### config.mk
export PLATFORM = asap7
export DESIGN_NAME = led_fade_chaser
export DESIGN_NICKNAME = d
export VERILOG_FILES = /design/src/rtl/led_chaser_pkg.sv /design/src/rtl/led_pwm_channel.sv /design/src/rtl/led_fade_chaser.sv
export SDC_FILE = /design/constraint.sdc
export NUM_CORES = 1
export LEC_CHECK = 0
export BUFFER_PORTS_ARGS = -buffer_cell BUFx2_ASAP7_75t_R
export CAP_MARGIN = 20
export CORE_MARGIN = 1.2
export CORE_UTILIZATION = 45
export CORNER = TC
export CTS_CLUSTER_SIZE = 16
export DETAILED_ROUTE_END_ITERATION = 16
export RECOVER_POWER = 50
export SKIP_CTS_REPAIR_TIMING = 1
export SLEW_MARGIN = 0
export SYNTH_ARGS = -nofsm -noshare
export SYNTH_HDL_FRONTEND = slang
export SYNTH_HIERARCHICAL = 1
export SYNTH_MINIMUM_KEEP_SIZE = 0
export SYNTH_SLANG_ARGS = --single-unit
### constraint.sdc
# times in ps, capacitances in fF
create_clock -name clk -period 940 [get_ports clk]
set_clock_uncertainty 20 [all_clocks]
set_input_delay 94 -clock clk [delete_from_list [all_inputs] [get_ports clk]]
set_output_delay 94 -clock clk [all_outputs]
set_load 5 [all_outputs]
### src/rtl/led_chaser_pkg.sv
// Shared types and constants for the LED fade chaser.
// Mode encoding, index width helper, default segment order.
package led_chaser_pkg;

  typedef enum logic [1:0] {
    MODE_CHASE  = 2'b00,
    MODE_BOUNCE = 2'b01,
    MODE_HOLD   = 2'b10,
    MODE_BLANK  = 2'b11
  } mode_e;

  localparam logic DECAY_EXP = 1'b0;
  localparam logic DECAY_LIN = 1'b1;

  function automatic int idx_w(input int n);
    return (n <= 2) ? 1 : $clog2(n);
  endfunction

  // Figure-eight order a,b,g,e,d,c,g,f; position 0 in the low bits
  localparam logic [23:0] DEFAULT_SEQ_MAP = {
    3'd5, 3'd6, 3'd2, 3'd3,
    3'd4, 3'd6, 3'd1, 3'd0
  };

endpackage

### src/rtl/led_pwm_channel.sv
// One LED channel: brightness level with head/decay/blank control
// and a registered PWM comparison against the shared counter.
module led_pwm_channel
  import led_chaser_pkg::*;
#(
  parameter int BRIGHT_W = 6
) (
  input  logic                clk,
  input  logic                reset_n,
  input  logic                is_head,
  input  logic                decay_tick,
  input  logic                fade_lin,
  input  logic                blank,
  input  logic [BRIGHT_W-1:0] pwm_cnt,
  output logic                lit
);

  logic [BRIGHT_W-1:0] level;
  logic [BRIGHT_W-1:0] decayed;

  always_comb begin
    decayed = level >> 1;
    if (fade_lin == DECAY_LIN) begin
      decayed = (level == '0) ? '0 : level - 1'b1;
    end
  end

  always_ff @(posedge clk or negedge reset_n) begin
    if (!reset_n) begin
      level <= '0;
      lit   <= 1'b0;
    end else begin
      lit <= (level != '0) && (level >= pwm_cnt);
      if (blank) begin
        level <= '0;
      end else if (is_head) begin
        level <= '1;
      end else if (decay_tick) begin
        level <= decayed;
      end
    end
  end

endmodule

### src/rtl/led_fade_chaser.sv
// Position chaser with per-channel PWM fade trails.
// Step timer, fade prescaler, pos/bounce FSM and output polarity.
module led_fade_chaser
  import led_chaser_pkg::*;
#(
  parameter int N_CH       = 8,
  parameter int BRIGHT_W   = 6,
  parameter int STEP_CNT_W = 24,
  parameter int SPEED_W    = 3,
  parameter int FADE_CNT_W = 21,
  parameter int SEQ_LEN    = 8,
  localparam int IDX_W     = idx_w(N_CH),
  parameter logic [SEQ_LEN*IDX_W-1:0] SEQ_MAP =
    DEFAULT_SEQ_MAP,
  parameter bit ACTIVE_LOW_OUT = 1'b1,
  localparam int POS_W     = idx_w(SEQ_LEN)
) (
  input  logic               clk,
  input  logic               reset_n,
  input  logic [SPEED_W-1:0] speed,
  input  logic               dir,
  input  logic [1:0]         mode,
  input  logic               fade_lin,
  output logic [N_CH-1:0]    led_out,
  output logic [POS_W-1:0]   pos,
  output logic               step_pulse
);

  localparam int LOW_W = STEP_CNT_W - SPEED_W;
  localparam logic [POS_W-1:0] POS_MAX =
    POS_W'(SEQ_LEN - 1);

  logic [SPEED_W-1:0]    speed_r;
  logic                  dir_r;
  logic                  fade_r;
  mode_e                 mode_r;
  mode_e                 mode_q;

  logic [STEP_CNT_W-1:0] step_cnt;
  logic [STEP_CNT_W-1:0] limit;
  logic [FADE_CNT_W-1:0] fade_cnt;
  logic [BRIGHT_W-1:0]   pwm_cnt;
  logic                  step_due;
  logic                  moving;
  logic                  entering;
  logic                  bdir;
  logic                  bdir_eff;
  logic                  bdir_nx;
  logic [POS_W-1:0]      pos_nx;
  logic [IDX_W-1:0]      head_idx;
  logic [N_CH-1:0]       lit;

  always_ff @(posedge clk or negedge reset_n) begin
    if (!reset_n) begin
      speed_r <= '0;
      dir_r   <= 1'b0;
      fade_r  <= DECAY_EXP;
      mode_r  <= MODE_CHASE;
      mode_q  <= MODE_CHASE;
    end else begin
      speed_r <= speed;
      dir_r   <= dir;
      fade_r  <= fade_lin;
      mode_r  <= mode_e'(mode);
      mode_q  <= mode_r;
    end
  end

  assign limit    = {~speed_r, {LOW_W{1'b1}}};
  assign step_due = step_cnt >= limit;
  assign moving   = (mode_r == MODE_CHASE) ||
                    (mode_r == MODE_BOUNCE);
  assign entering = (mode_r == MODE_BOUNCE) &&
                    (mode_q != MODE_BOUNCE);
  assign bdir_eff = entering ? dir_r : bdir;

  // Bounce turns at the ends without repeating the end position
  always_comb begin
    pos_nx  = pos;
    bdir_nx = bdir_eff;
    unique case (mode_r)
      MODE_CHASE: begin
        if (dir_r) begin
          pos_nx = (pos == POS_MAX) ? '0 : pos + 1'b1;
        end else begin
          pos_nx = (pos == '0) ? POS_MAX : pos - 1'b1;
        end
      end
      MODE_BOUNCE: begin
        if (bdir_eff) begin
          if (pos == POS_MAX) begin
            pos_nx  = pos - 1'b1;
            bdir_nx = 1'b0;
          end else begin
            pos_nx  = pos + 1'b1;
          end
        end else begin
          if (pos == '0) begin
            pos_nx  = POS_W'(1);
            bdir_nx = 1'b1;
          end else begin
            pos_nx  = pos - 1'b1;
          end
        end
      end
      default: pos_nx = pos;
    endcase
  end

  always_ff @(posedge clk or negedge reset_n) begin
    if (!reset_n) begin
      step_cnt   <= '0;
      fade_cnt   <= '0;
      pwm_cnt    <= '0;
      step_pulse <= 1'b0;
      pos        <= '0;
      bdir       <= 1'b1;
    end else begin
      fade_cnt <= fade_cnt + 1'b1;
      pwm_cnt  <= pwm_cnt + 1'b1;
      bdir     <= bdir_eff;
      if (step_due) begin
        step_cnt   <= '0;
        step_pulse <= moving;
        pos        <= pos_nx;
        bdir       <= bdir_nx;
      end else begin
        step_cnt   <= step_cnt + 1'b1;
        step_pulse <= 1'b0;
      end
    end
  end

  assign head_idx = SEQ_MAP[int'(pos)*IDX_W +: IDX_W];

  for (genvar i = 0; i < N_CH; i++) begin : g_ch
    led_pwm_channel #(
      .BRIGHT_W(BRIGHT_W)
    ) u_ch (
      .clk       (clk),
      .reset_n   (reset_n),
      .is_head   (head_idx == IDX_W'(i)),
      .decay_tick(&fade_cnt),
      .fade_lin  (fade_r),
      .blank     (mode_r == MODE_BLANK),
      .pwm_cnt   (pwm_cnt),
      .lit       (lit[i])
    );
  end

  assign led_out = lit ^ {N_CH{ACTIVE_LOW_OUT}};

endmodule

# Word level (Yosys, flattened, before mapping)
# Cells that the tools add are included.
totals:
  reg_bits: 121
  input_bits: 9
  output_inout_bits: 12
  wordCells: 159
op_classes:
  add_sub_neg: 13
  multipliers: 1
  order_cmp: 9
  n_eq_ne: 11
  n_shift: 1
  muxes: 55
  n_bitwise: 2
  reduce_logical: 40
ops:
  columns: ["cell", "n"]
  rows:
  - ["two-way mux 6 bit", 40]
  - ["greater-or-equal comparator 6 bit", 8]
  - ["zero test 6 bit", 8]
  - ["nonzero test 6 bit", 8]
  - ["subtractor 6 x 1 -> 6 bit, second input constant", 8]
  - ["adder 24 x 1 -> 24 bit, second input constant", 1]
  - ["greater-or-equal comparator 24 bit", 1]
  - ["two-way mux 24 bit", 1]
  - ["nonzero test 3 bit", 8]
  - ["indexed part select 24 x 6 -> 3 bit, first input constant", 1]
  - ["adder 21 x 1 -> 21 bit, second input constant", 1]
  - ["AND reduction 21 bit", 1]
  - ["two-way mux 3 bit", 6]
  - ["equality test 3 bit, second input constant", 5]
  - ["logical AND 1 bit", 9]
  - ["NOT 8 bit", 1]
  - ["two-way mux 1 bit", 7]
  - ["adder 6 x 1 -> 6 bit, second input constant", 1]
  - ["equality test 3 x 2 -> 1 bit, second input constant", 2]
  - ["zero test 3 bit", 2]
  - ["case mux 3 bit (2 select lines)", 1]
  - ["multiplier 3 x 2 -> 5 bit, second input constant", 1]
  - ["adder 3 x 1 -> 3 bit, second input constant", 1]
  - ["equality test 3 x 1 -> 1 bit, second input constant", 1]
  - ["9 further kinds", 9]

# Longest topological paths before layout
# Gate-level depths: netlist of run 1.
depth:
  word_depth: 6
  depth_mapped: 10
  ltp_nobuf: 9

# By module
# The synthesis of run 1 kept the hierarchy.
modules_own_cells:
  columns: ["module", "instances", "cells_per_inst", "area_per_inst_um2", "seq_area_each_um2"]
  rows:
  - ["led_pwm_channel", 8, 59, 7.800, 2.654]
  - ["led_fade_chaser", 1, 284, 46.335, 24.640]

# Least setup slack after synthesis of run 1
# OpenSTA, ideal clock, no wires.
synth_timing:
  kind: "register to register"
  from: "reg fade_cnt[0]"
  to: "reg g_ch[4].u_ch.level[2]"
  setup_time_ps: 8.4
  arrival_ps: 431.6
  required_time_ps: 911.6
  path_slack_ps: 479.9
  path_stages_with_launch: 11
  path_buffers: 1
  period_less_slack_ps: 460.1
  cell_sequence: "DFFASRHQNx1 -> OR5x1 -> OR3x2 -> OR3x2 -> OR3x1 -> NOR2x1 -> BUFx2 -> NOR2x1 -> OR3x1 -> AO21x1 -> OA211x2"
synth_between:
  elab_chain_len: 2
synth_rtl:
  columns: ["item", "line", "text"]
  rows:
  - ["from (decl)", "led_fade_chaser.sv:41", "logic [FADE_CNT_W-1:0] fade_cnt;"]
  - ["from (signal assigned)", "led_fade_chaser.sv:119", "fade_cnt <= fade_cnt + 1'b1;"]
  - ["AND reduction 21 bit", "led_fade_chaser.sv:143", ".decay_tick(&fade_cnt),"]
  - ["nonzero test 3 bit (no source line)", null, null]
  - ["to (signal assigned)", "led_pwm_channel.sv:39", "level <= decayed;"]
  - ["to (decl)", "led_pwm_channel.sv:18", "logic [BRIGHT_W-1:0] level;"]
# Every way passes these cells.
# A chain may end at the register's enable or synchronous reset.

# Worst setup path in the final report of run 1
layout_timing:
  from: "reg fade_cnt[0]"
  to: "reg g_ch[3].u_ch.level[2]"
layout_between:
  elab_chain_len: 2
layout_rtl:
  columns: ["item", "line"]
  rows:
  - ["AND reduction 21 bit", "led_fade_chaser.sv:143"]
  - ["nonzero test 3 bit (no source line)", null]
  - ["to (signal assigned)", "led_pwm_channel.sv:39"]
  - ["to (decl)", "led_pwm_channel.sv:18"]
# Every way passes these cells.

==> flow_metrics.py, run 1 <==
metrics = {
    "setup_path": {
        "critPathCaptureType": "flip-flop",
        "rr_startpoint": "fade_cnt[0]",
        "critPathLaunch": "fade_cnt[0]",
        "timing.critical_path.required_ps": 995,
        "criticalPathCategory": "reg -> reg",
        "timing.critical_path.buf_inv": 1,
        "timing.critical_path.from_type": "flip-flop",
        "timing.critical_path.fanout_max": 35,
        "crit_chain": "OR5x1 -> OR3x2 -> OR3x2 -> OR3x1 -> NOR2x1 -> BUFx6f -> NOR2x1 -> OR3x1 -> AO21x1 -> OA211x2",
        "critical-path-slowest-cell": "NOR2x1_ASAP7_75t_R",
        "path_delay_family": "simple AND/OR/NAND/NOR gates",
        "crit_path_max_incr_delay_ps": 104,
        "critical_path_arrival_ps": 667,
    },
    "global_routing": {
        "grt_max_degree": 71,
        "grtUsageTotal_pct": 7.77,
        "via_count_of_the_first_global_routing_pass": 6968,
        "grt_pass1_wl_mm": 3.32,
        "gr-total-overflow": 0,
    },
    "pwr": {
        "internal_power_w": 0.000195,
        "share_comb_of_total_power_pct": 7.8,
        "seq_power_share_pct": 34.8,
        "power_w": 0.000287,
        "power.ir.vdd_worst_mv": 1.23,
        "clockPowerShare_pct": 57.3,
        "leakage_nw": 99.9,
        "switchingPower_w": 0.0000924,
        "power_density_mw_per_mm2": 2310,
        "power_switching_share_pct": 32.1,
    },
    "die": {
        "die_area_um2": 322,
        "number_of_placement_rows": 57,
        "io-pin-count": 21,
        "fp.coreArea_um2": 239,
        "die_h_um": 17.9,
        "die_w_um": 17.9,
        "start_util_pct": 45.6,
    },
    "clocking": {
        "cts-buffers-inserted": 17,
        "cts.reportedPaths.clkPinSlew_ps": 15,
        "number_of_buffers_on_the_longest_clock_path": 2,
        "htree_levels": 4,
        "clock_latency_reported_for_the_late_side_of_the_worst_skew_pair_ps": 85,
        "clock-root-buffer": "BUFx4_ASAP7_75t_R",
        "tritoncts_num_sinks": 121,
        "clock_tree_from_tritoncts": "done",
    },
    "sta": {
        "final-hold-violation-count": 0,
        "final_setup_violation_count": 0,
        "grt_setup_unrepaired": "no",
        "max_slew_margin_pct": -2.65,
        "maxClockFrequency_ghz": 1.63,
        "finalSetupTns_ps": 0,
        "slew_worst_pin_ps": 328,
        "finalWorstPathRequiredPeriod_ps": 612,
        "period_utilization_pct": 65.1,
        "slew_violations": 33,
        "hold-worst-slack_ps": 7.74,
    },
    "synth": {
        "synth.yosys.seq_area_share_pct": 42.2,
        "syn_area_per_cell_um2": 0.144,
        "netlist_top_cells_area": "DFFASRHQNx1_ASAP7_75t_R, AND2x2_ASAP7_75t_R, AO21x1_ASAP7_75t_R",
        "ys_warn_count": 40,
        "post-synth-top-area-cell": "DFFASRHQNx1_ASAP7_75t_R",
        "post-synth-top-area-fraction_pct": 42.2,
        "synthCells": 756,
        "post_synth_instance_area_um2": 109,
        "ys_ff_latch": 121,
        "synth.distinct_cells": 36,
    },
    "detailed_routing": {
        "drt_wl_total_mm": 2.03,
        "dr_total_vias": 7593,
        "detailedRoute.firstIterationViolations": 173,
        "routedWlPerCell_um": 1.95,
        "detailedRoute.firstPassIterationCount": 4,
        "drt.antenna.violating_nets": 0,
        "post-route-drc-count": 0,
        "viasPerCell": 7.32,
    },
    "final_layout": {
        "flow.area_growth_from_synthesis_pct": 14.4,
        "insertedDiodeCount": 0,
        "most-common-layout-cells": "DFFASRHQNx1_ASAP7_75t_R, TIEHIx1_ASAP7_75t_R, INVx1_ASAP7_75t_R",
        "drive_gt1_share_pct": 31.4,
        "layout.cell_area.non_filler_um2": 124,
        "design.final.nets": 920,
        "instances_no_fill": 1038,
    },
    "run_status": {
        "run_status": "complete, but fails checks",
        "violated_checks": "slew limit",
    },
    "worst_hold_path": {
        "holdCritStartpoint": "speed[1]",
        "hold_path_class": "in -> reg",
    },
    "place": {
        "placed_cells_incl_taps": 999,
        "dp_hpwl_mm": 1.37,
        "placedInstanceArea_um2": 118,
        "globalplace.congestion": 0.532,
        "number_of_buffers_inserted_by_port_buffering": 20,
    },
    "run": {
        "max_cap_viol_count": 0,
    },
}
==> flip-flops by register name (all words and copies together) (netlist names) <==
name and cells:
bdir 1, fade_r 1, g_ch.u_ch/level 48, fade_cnt 21
step_pulse 1, pos 3, g_ch.u_ch/lit 8, dir_r 1
step_cnt 24, pwm_cnt 6, mode_q 2, mode_r 2
speed_r 3
==> power by group through the flow <==
stage | clock (W) | combinational, W | sequential (W)
after detailed placement | 0 | 0.0000219 | 0.000102
after floorplan | 0 | 0.0000166 | 0.000102
after global routing | 0.000172 | 0.0000240 | 0.000100
final | 0.000165 | 0.0000225 | 0.000100
after CTS | 0.000167 | 0.0000219 | 0.000100
after global placement | 0 | 0.0000217 | 0.000102
==> stage by stage <==
step           util (%)  setup WS, ps
2_1_floorplan         -           480
3_3_place_gp       49.5           348
3_5_place_dp       49.5           342
4_1_cts            51.9           336
5_1_grt            52.1           311
6_report           52.1           328
==> area by class of cell <==
cell class / count / area [um2]
clock buffers: 19 / 3.75
clock inverters: 13 / 1.98
fillers: 1211 / 114
inverters: 84 / 3.81
multi-input cells: 528 / 57.7
flip-flops and latches: 121 / 45.9
well taps: 114 / 3.32
tie cells: 128 / 5.60
repair buffers: 31 / 2.36
==> cells in the mapped netlist <==
library cell             instances
AND2x2_ASAP7_75t_R              73
AND3x1_ASAP7_75t_R              28
AND4x1_ASAP7_75t_R               2
AND4x2_ASAP7_75t_R               8
AO21x1_ASAP7_75t_R              60
AO221x1_ASAP7_75t_R             16
AO22x1_ASAP7_75t_R               9
AO31x2_ASAP7_75t_R               2
AO32x1_ASAP7_75t_R               9
AOI211x1_ASAP7_75t_R             9
AOI21x1_ASAP7_75t_R             25
AOI221x1_ASAP7_75t_R             8
AOI22x1_ASAP7_75t_R              2
BUFx2_ASAP7_75t_R               13
DFFASRHQNx1_ASAP7_75t_R        121
INVx1_ASAP7_75t_R               75
INVx2_ASAP7_75t_R                9
MAJx2_ASAP7_75t_R               24
NAND2x1_ASAP7_75t_R             24
NOR2x1_ASAP7_75t_R              33
NOR3x1_ASAP7_75t_R               3
OA211x2_ASAP7_75t_R             26
OA21x2_ASAP7_75t_R              20
OA22x2_ASAP7_75t_R              10
OA31x2_ASAP7_75t_R               1
OAI21x1_ASAP7_75t_R             28
OAI22x1_ASAP7_75t_R              1
OR2x2_ASAP7_75t_R               16
OR3x1_ASAP7_75t_R               40
OR3x2_ASAP7_75t_R                2
OR4x1_ASAP7_75t_R               11
OR5x1_ASAP7_75t_R                2
TIEHIx1_ASAP7_75t_R              9
TIELOx1_ASAP7_75t_R              1
XNOR2x2_ASAP7_75t_R             15
XOR2x2_ASAP7_75t_R              21
==> cell families after synthesis <==
logic type               synth area share (%)
AO/OA/AOI/OAI                            24.7
XOR/XNOR                                 5.31
adder cells (fa/ha/maj)                  2.90
buffers and inverters                    4.37
flip-flops                               42.2
other                                   0.402
AND/OR/NAND/NOR                          20.1
==> layer usage <==
metal | GRT usage [%] | vias to the layer above | routed length [um]
M1 | - | 2851 | -
M2 | 17.7 | 4355 | 786
M3 | 16.7 | 359 | 1070
M4 | 2.00 | 28 | 154
M5 | 1.30 | 0 | 18
M6 | 0 | 0 | 0
M7 | 0 | - | 0
==> path summary, 6_finish.rpt <==
kind,endpoint,slack (ps),cells after the start
max reg2reg,g_ch[3].u_ch/level[2],328,10
max in group asynchronous,g_ch[2].u_ch/level[2],628,2
max,g_ch[3].u_ch/level[2],328,10
min,speed_r[1],8,2
min reg2reg,pwm_cnt[0],38,0
min in group asynchronous,g_ch[3].u_ch/level[3],33,1
Power figures use the tool's default switching activity.
==> inputs of run 2 (changes only) <==
clock period = 610 ps   (was 940 ps; I/O delays follow)
==> run 2 against run 1 <==
The run now ends clean. Count of clock-buffer cells in the layout is the same. Cell count grew 1.6%. Design area grew 1.1%. Combinational power grew 64%. Global-route usage grew 0.13 points. Register-to-register slack lost 240 ps. Die area is the same. Wire length grew 2.2%. Core utilization grew 0.56 points. Sequential cell count is the same. Critical path type unchanged. Highest routed layer unchanged.
==> flow_metrics.py, run 2 (same netlist as run 1, synthesis figures left out) <==
metrics = {
    "run_status": {
        "run_status": "completed",
    },
    "global_routing": {
        "grt_max_degree": 65,
        "via_count_of_the_first_global_routing_pass": 7015,
        "grtUsageTotal_pct": 7.90,
        "grt_pass1_wl_mm": 3.37,
        "gr-total-overflow": 0,
    },
    "setup_path": {
        "critPathLaunch": "fade_cnt[0]",
        "timing.critical_path.required_ps": 665,
        "criticalPathCategory": "reg -> reg",
        "timing.critical_path.from_type": "flip-flop",
        "critical_path_arrival_ps": 573,
        "r2r_end": "g_ch[7].u_ch/level[2]",
        "critPathCaptureType": "flip-flop",
        "worstSetupEndpoint": "g_ch[7].u_ch/level[2]",
        "rr_startpoint": "fade_cnt[0]",
        "r2r_slack_ps": 93,
        "timing.critical_path.fanout_max": 64,
        "ff2ff_path_depth": 10,
    },
    "clocking": {
        "clock_latency_reported_for_the_late_side_of_the_worst_skew_pair_ps": 86,
        "clock_tree_from_tritoncts": "done",
        "htree_levels": 4,
        "tritoncts_num_sinks": 121,
        "number_of_buffers_on_the_longest_clock_path": 2,
        "cts-buffers-inserted": 17,
        "clock-root-buffer": "BUFx4_ASAP7_75t_R",
        "cts.reportedPaths.clkPinSlew_ps": 17,
    },
    "final_layout": {
        "insertedDiodeCount": 0,
        "largest_registers": "g_ch.u_ch/level: 48 flops, step_cnt: 24 flops, fade_cnt: 21 flops",
        "design.final.nets": 937,
        "most-common-layout-cells": "DFFASRHQNx1_ASAP7_75t_R, TIEHIx1_ASAP7_75t_R, INVx1_ASAP7_75t_R",
        "max_ffs_per_register": 48,
        "largest-register": "g_ch.u_ch/level",
        "fillCellCount": 1222,
        "flow.area_growth_from_synthesis_pct": 15.6,
        "drive_gt1_share_pct": 32.6,
    },
    "place": {
        "number_of_buffers_inserted_by_port_buffering": 20,
        "dp_hpwl_mm": 1.38,
        "globalplace.congestion": 0.532,
    },
    "detailed_routing": {
        "viasPerCell": 7.21,
        "post-route-drc-count": 0,
        "detailedRoute.firstPassIterationCount": 4,
        "dr_total_vias": 7602,
        "routedWlPerCell_um": 1.96,
        "detailedRoute.firstIterationViolations": 179,
        "drt_wl_total_mm": 2.07,
        "drt.antenna.violating_nets": 0,
    },
    "die": {
        "die_h_um": 17.9,
        "fp.coreArea_um2": 239,
        "die_w_um": 17.9,
        "number_of_placement_rows": 57,
        "start_util_pct": 45.6,
        "io-pin-count": 21,
        "die_area_um2": 322,
    },
    "pwr": {
        "power_density_mw_per_mm2": 3530,
        "leakage_nw": 101,
        "switchingPower_w": 0.000145,
        "power.ir.vdd_worst_mv": 1.56,
        "share_comb_of_total_power_pct": 8.3,
        "power_switching_share_pct": 32.8,
        "internal_power_w": 0.000298,
        "seq_power_share_pct": 34.8,
        "clockPowerShare_pct": 56.9,
    },
    "sta": {
        "slew_violations": 0,
        "max_slew_margin_pct": 11.8,
        "maxClockFrequency_ghz": 1.93,
        "final_setup_violation_count": 0,
        "period_utilization_pct": 84.8,
        "slew_worst_pin_ps": 282,
        "finalWorstPathRequiredPeriod_ps": 517,
        "finalSetupTns_ps": 0,
        "final-hold-violation-count": 0,
        "hold-worst-slack_ps": 6.50,
        "grt_setup_unrepaired": "no",
    },
    "run": {
        "max_cap_viol_count": 0,
    },
    "worst_hold_path": {
        "holdCritStartpoint": "dir",
        "hold_path_class": "in -> reg",
    },
}
-- run 2: cell count changes in the layout (fill, tap and decap cells not counted) --
cell	before	now
BUFx2_ASAP7_75t_R	28	46
BUFx8_ASAP7_75t_R	1	0
CKINVDCx5p33_ASAP7_75t_R	1	2
INVx3_ASAP7_75t_R	3	2
INVx4_ASAP7_75t_R	1	4
INVx5_ASAP7_75t_R	3	0
-- run 2: through the flow --
stage	total power [W]	std cells	worst slack, ps	utilization, %	area (um2)
global route	0.000457	1055	92.7	52.7	126
detailed placement	0.000192	1000	113	49.6	118
CTS	0.000444	1032	107	52.0	124
finish	0.000443	1055	92.6	52.7	126
global placement	0.000191	1000	119	49.6	118
floorplan	0.000182	874	150	-	114
-- run 2: worst min-delay path by stage --
stage,to,slack [ps],depth (start not counted)
3_5_place_dp,pwm_cnt[0],36,0
6_report,dir_r,6,4
5_1_grt,mode_r[0],2,4
2_1_floorplan,bdir,14,0
4_1_cts,mode_r[1],-47,1
3_3_place_gp,pwm_cnt[0],34,0
-- run 2: layer usage --
metal / wire [um] / vias up / track usage [%]
M7: 0 / - / 0
M6: 0 / 0 / 0
M5: 23 / 0 / 1.47
M4: 135 / 27 / 1.83
M3: 1090 / 339 / 16.9
M2: 826 / 4351 / 18.2
M1: - / 2885 / -
-- run 2: power groups by stage --
stage	Sequential (W)	Clock, W	Combinational, W
2_1_floorplan	0.000157	0	0.0000255
3_3_place_gp	0.000157	0	0.0000337
4_1_cts	0.000154	0.000256	0.0000342
6_report	0.000154	0.000252	0.0000368
3_5_place_dp	0.000158	0	0.0000341
5_1_grt	0.000154	0.000264	0.0000392
-- run 2: worst max-delay path, stage by stage, from the launching register on --
cell and delay (ps):
DFFASRHQNx1_ASAP7_75t_R 76, OR5x1_ASAP7_75t_R 66, OR3x2_ASAP7_75t_R 50, OR3x2_ASAP7_75t_R 49
OR3x1_ASAP7_75t_R 39, NOR2x1_ASAP7_75t_R 16, BUFx6f_ASAP7_75t_R 38, NOR2x1_ASAP7_75t_R 32
OR3x1_ASAP7_75t_R 34, AO21x1_ASAP7_75t_R 22, OA211x2_ASAP7_75t_R 34
-- run 2: final cells by class --
type,count,area [um2],share of cell area (%)
clock buffers,19,3.65,2.90
clock inverters,13,2.19,1.74
inverters,84,3.81,3.03
multi-input cells,528,57.7,45.9
flip-flops and latches,121,45.9,36.5
well taps,114,3.32,2.64
tie cells,128,5.60,4.45
repair buffers,48,3.60,2.86
==> inputs of run 3 (changes only) <==
clock period = 514 ps   (was 610 ps; I/O delays follow)
==> run 3 against run 2 <==
Fmax is 6.5% higher. Via count up 0.64%. Sequential cell count unchanged. Sequential share of layout area fell by 0.16 points. Global-route usage is 0.16 points lower. Count of clock-buffer cells in the layout grew 2. Largest power group unchanged. Critical path type unchanged. Critical path depth is the same.
==> flow_metrics.py, run 3 (same netlist as run 1, synthesis figures left out) <==
metrics = {
    "sta": {
        "period_utilization_pct": 94.6,
        "slew_violations": 0,
        "hold-worst-slack_ps": 16.4,
        "max_slew_margin_pct": 5.17,
        "maxClockFrequency_ghz": 2.06,
        "final_setup_violation_count": 0,
        "finalSetupTns_ps": 0,
        "final-hold-violation-count": 0,
        "grt_setup_unrepaired": "no",
        "finalWorstPathRequiredPeriod_ps": 486,
        "slew_worst_pin_ps": 303,
    },
    "setup_path": {
        "rr_startpoint": "fade_cnt[1]",
        "r2r_end": "g_ch[4].u_ch/level[2]",
        "timing.critical_path.fanout_max": 28,
        "crit_chain": "OR5x1 -> OR3x2 -> OR3x2 -> OR3x1 -> NOR2x1 -> BUFx6f -> NOR2x1 -> OR3x1 -> AO21x1 -> OA211x2",
        "timing.critical_path.from_type": "flip-flop",
        "crit_path_max_incr_delay_ps": 73,
        "criticalPathCategory": "reg -> reg",
        "critical-path-slowest-cell": "DFFASRHQNx1_ASAP7_75t_R",
        "r2r_slack_ps": 28,
        "critPathCaptureType": "flip-flop",
        "ff2ff_path_depth": 10,
        "critical_path_arrival_ps": 541,
        "timing.critical_path.required_ps": 569,
    },
    "place": {
        "number_of_buffers_inserted_by_port_buffering": 20,
        "globalplace.congestion": 0.540,
        "dp_hpwl_mm": 1.40,
    },
    "die": {
        "die_w_um": 17.9,
        "number_of_placement_rows": 57,
        "io-pin-count": 21,
        "start_util_pct": 45.6,
        "die_h_um": 17.9,
        "fp.coreArea_um2": 239,
        "die_area_um2": 322,
    },
    "final_layout": {
        "design.final.nets": 947,
        "insertedDiodeCount": 0,
        "area_of_the_multi_input_gates_um2": 57.7,
        "final_core_util_pct": 52.9,
        "flow.area_growth_from_synthesis_pct": 16.1,
        "drive_gt1_share_pct": 33.3,
        "largest-register": "g_ch.u_ch/level",
        "fillCellCount": 1196,
        "largest_registers": "g_ch.u_ch/level: 48 flops, step_cnt: 24 flops, fade_cnt: 21 flops",
        "most-common-layout-cells": "DFFASRHQNx1_ASAP7_75t_R, TIEHIx1_ASAP7_75t_R, INVx1_ASAP7_75t_R",
        "area.sequential_um2": 45.9,
        "max_ffs_per_register": 48,
    },
    "clocking": {
        "cts-buffers-inserted": 17,
        "tritoncts_num_sinks": 121,
        "clock_latency_reported_for_the_late_side_of_the_worst_skew_pair_ps": 84,
        "number_of_buffers_on_the_longest_clock_path": 2,
        "clock_tree_from_tritoncts": "done",
        "cts.reportedPaths.clkPinSlew_ps": 16,
        "htree_levels": 4,
        "clock-root-buffer": "BUFx4_ASAP7_75t_R",
    },
    "pwr": {
        "leakage_nw": 102,
        "power_w": 0.000534,
        "power_density_mw_per_mm2": 4230,
        "power.ir.vdd_worst_mv": 1.80,
    },
    "detailed_routing": {
        "drt.antenna.violating_nets": 0,
        "detailedRoute.firstIterationViolations": 124,
        "viasPerCell": 7.19,
        "dr_total_vias": 7651,
        "drt_wl_total_mm": 2.04,
        "detailedRoute.firstPassIterationCount": 4,
        "wire_length_on_m3_mm": 1.07,
        "detailroute.wirelength.m4_um": 144,
        "post-route-drc-count": 0,
        "routedWlPerCell_um": 1.92,
        "routedLengthm2_um": 809,
    },
    "worst_hold_path": {
        "hold_path_class": "in -> reg",
        "whs_endpoint": "dir_r",
        "holdCritStartpoint": "dir",
        "worstHoldPathCells": 5,
    },
    "run_status": {
        "run_status": "completed",
    },
    "global_routing": {
        "gr-total-overflow": 0,
        "grt_pass1_wl_mm": 3.32,
        "grtUsageTotal_pct": 7.74,
        "grt_max_degree": 66,
        "via_count_of_the_first_global_routing_pass": 6924,
    },
    "run": {
        "max_cap_viol_count": 0,
    },
}
## run 3: cell types whose count changed in the layout (fill, tap and decap cells not counted), sizes merged
cell and change:
BUF +12, CKINVDC -2, INV -1
## run 3: routing by layer
metal / vias up / share of wire, % / GRT usage (%)
M7: - / 0 / 0
M6: 0 / 0 / 0
M5: 0 / 1.0 / 1.24
M4: 28 / 7.1 / 2.10
M3: 331 / 52 / 16.5
M2: 4388 / 40 / 17.8
M1: 2904 / - / -
## run 3: worst max path at each step
stage,startpoint,endpoint,slack (ps),cells after the start
6_report,fade_cnt[1],g_ch[4].u_ch/level[2],28,10
5_1_grt,fade_cnt[1],g_ch[4].u_ch/level[2],14,10
4_1_cts,fade_cnt[1],g_ch[2].u_ch/level[2],30,10
3_5_place_dp,fade_cnt[1],g_ch[4].u_ch/level[2],36,10
3_3_place_gp,fade_cnt[1],g_ch[4].u_ch/level[2],41,10
2_1_floorplan,fade_cnt[0],g_ch[4].u_ch/level[2],54,10
## run 3: critical path, delay by kind of cell, from the launching register on
kind            cells  cell delay, ps
compound gates      2              56
simple gates        7             282
flops               1              73
buf+inv             1              34
## run 3: layout make-up
type                    count  share of cell area, %
clock buffers              21                   3.31
clock inverters            10                   1.10
inverters                  84                   3.01
multi-input cells         528                   45.7
flip-flops and latches    121                   36.3
well taps                 114                   2.63
tie cells                 128                   4.43
repair buffers             58                   3.50
## run 3: where the power goes
part	leakage (nW)	switching, W	internal [W]
combinational	76.3	0.0000285	0.0000155
clock	7.44	0.000128	0.000179
sequential	18.7	0.00000583	0.000177
total	102	0.000162	0.000372
## run 3: stage by stage
step / setup WS (ps) / std cells / instance area (um2)
after floorplan: 53.9 / 874 / 114
after global placement: 40.6 / 1003 / 119
after detailed placement: 35.9 / 1003 / 119
after CTS: 29.8 / 1034 / 124
after global routing: 13.9 / 1064 / 126
final: 28.0 / 1064 / 126
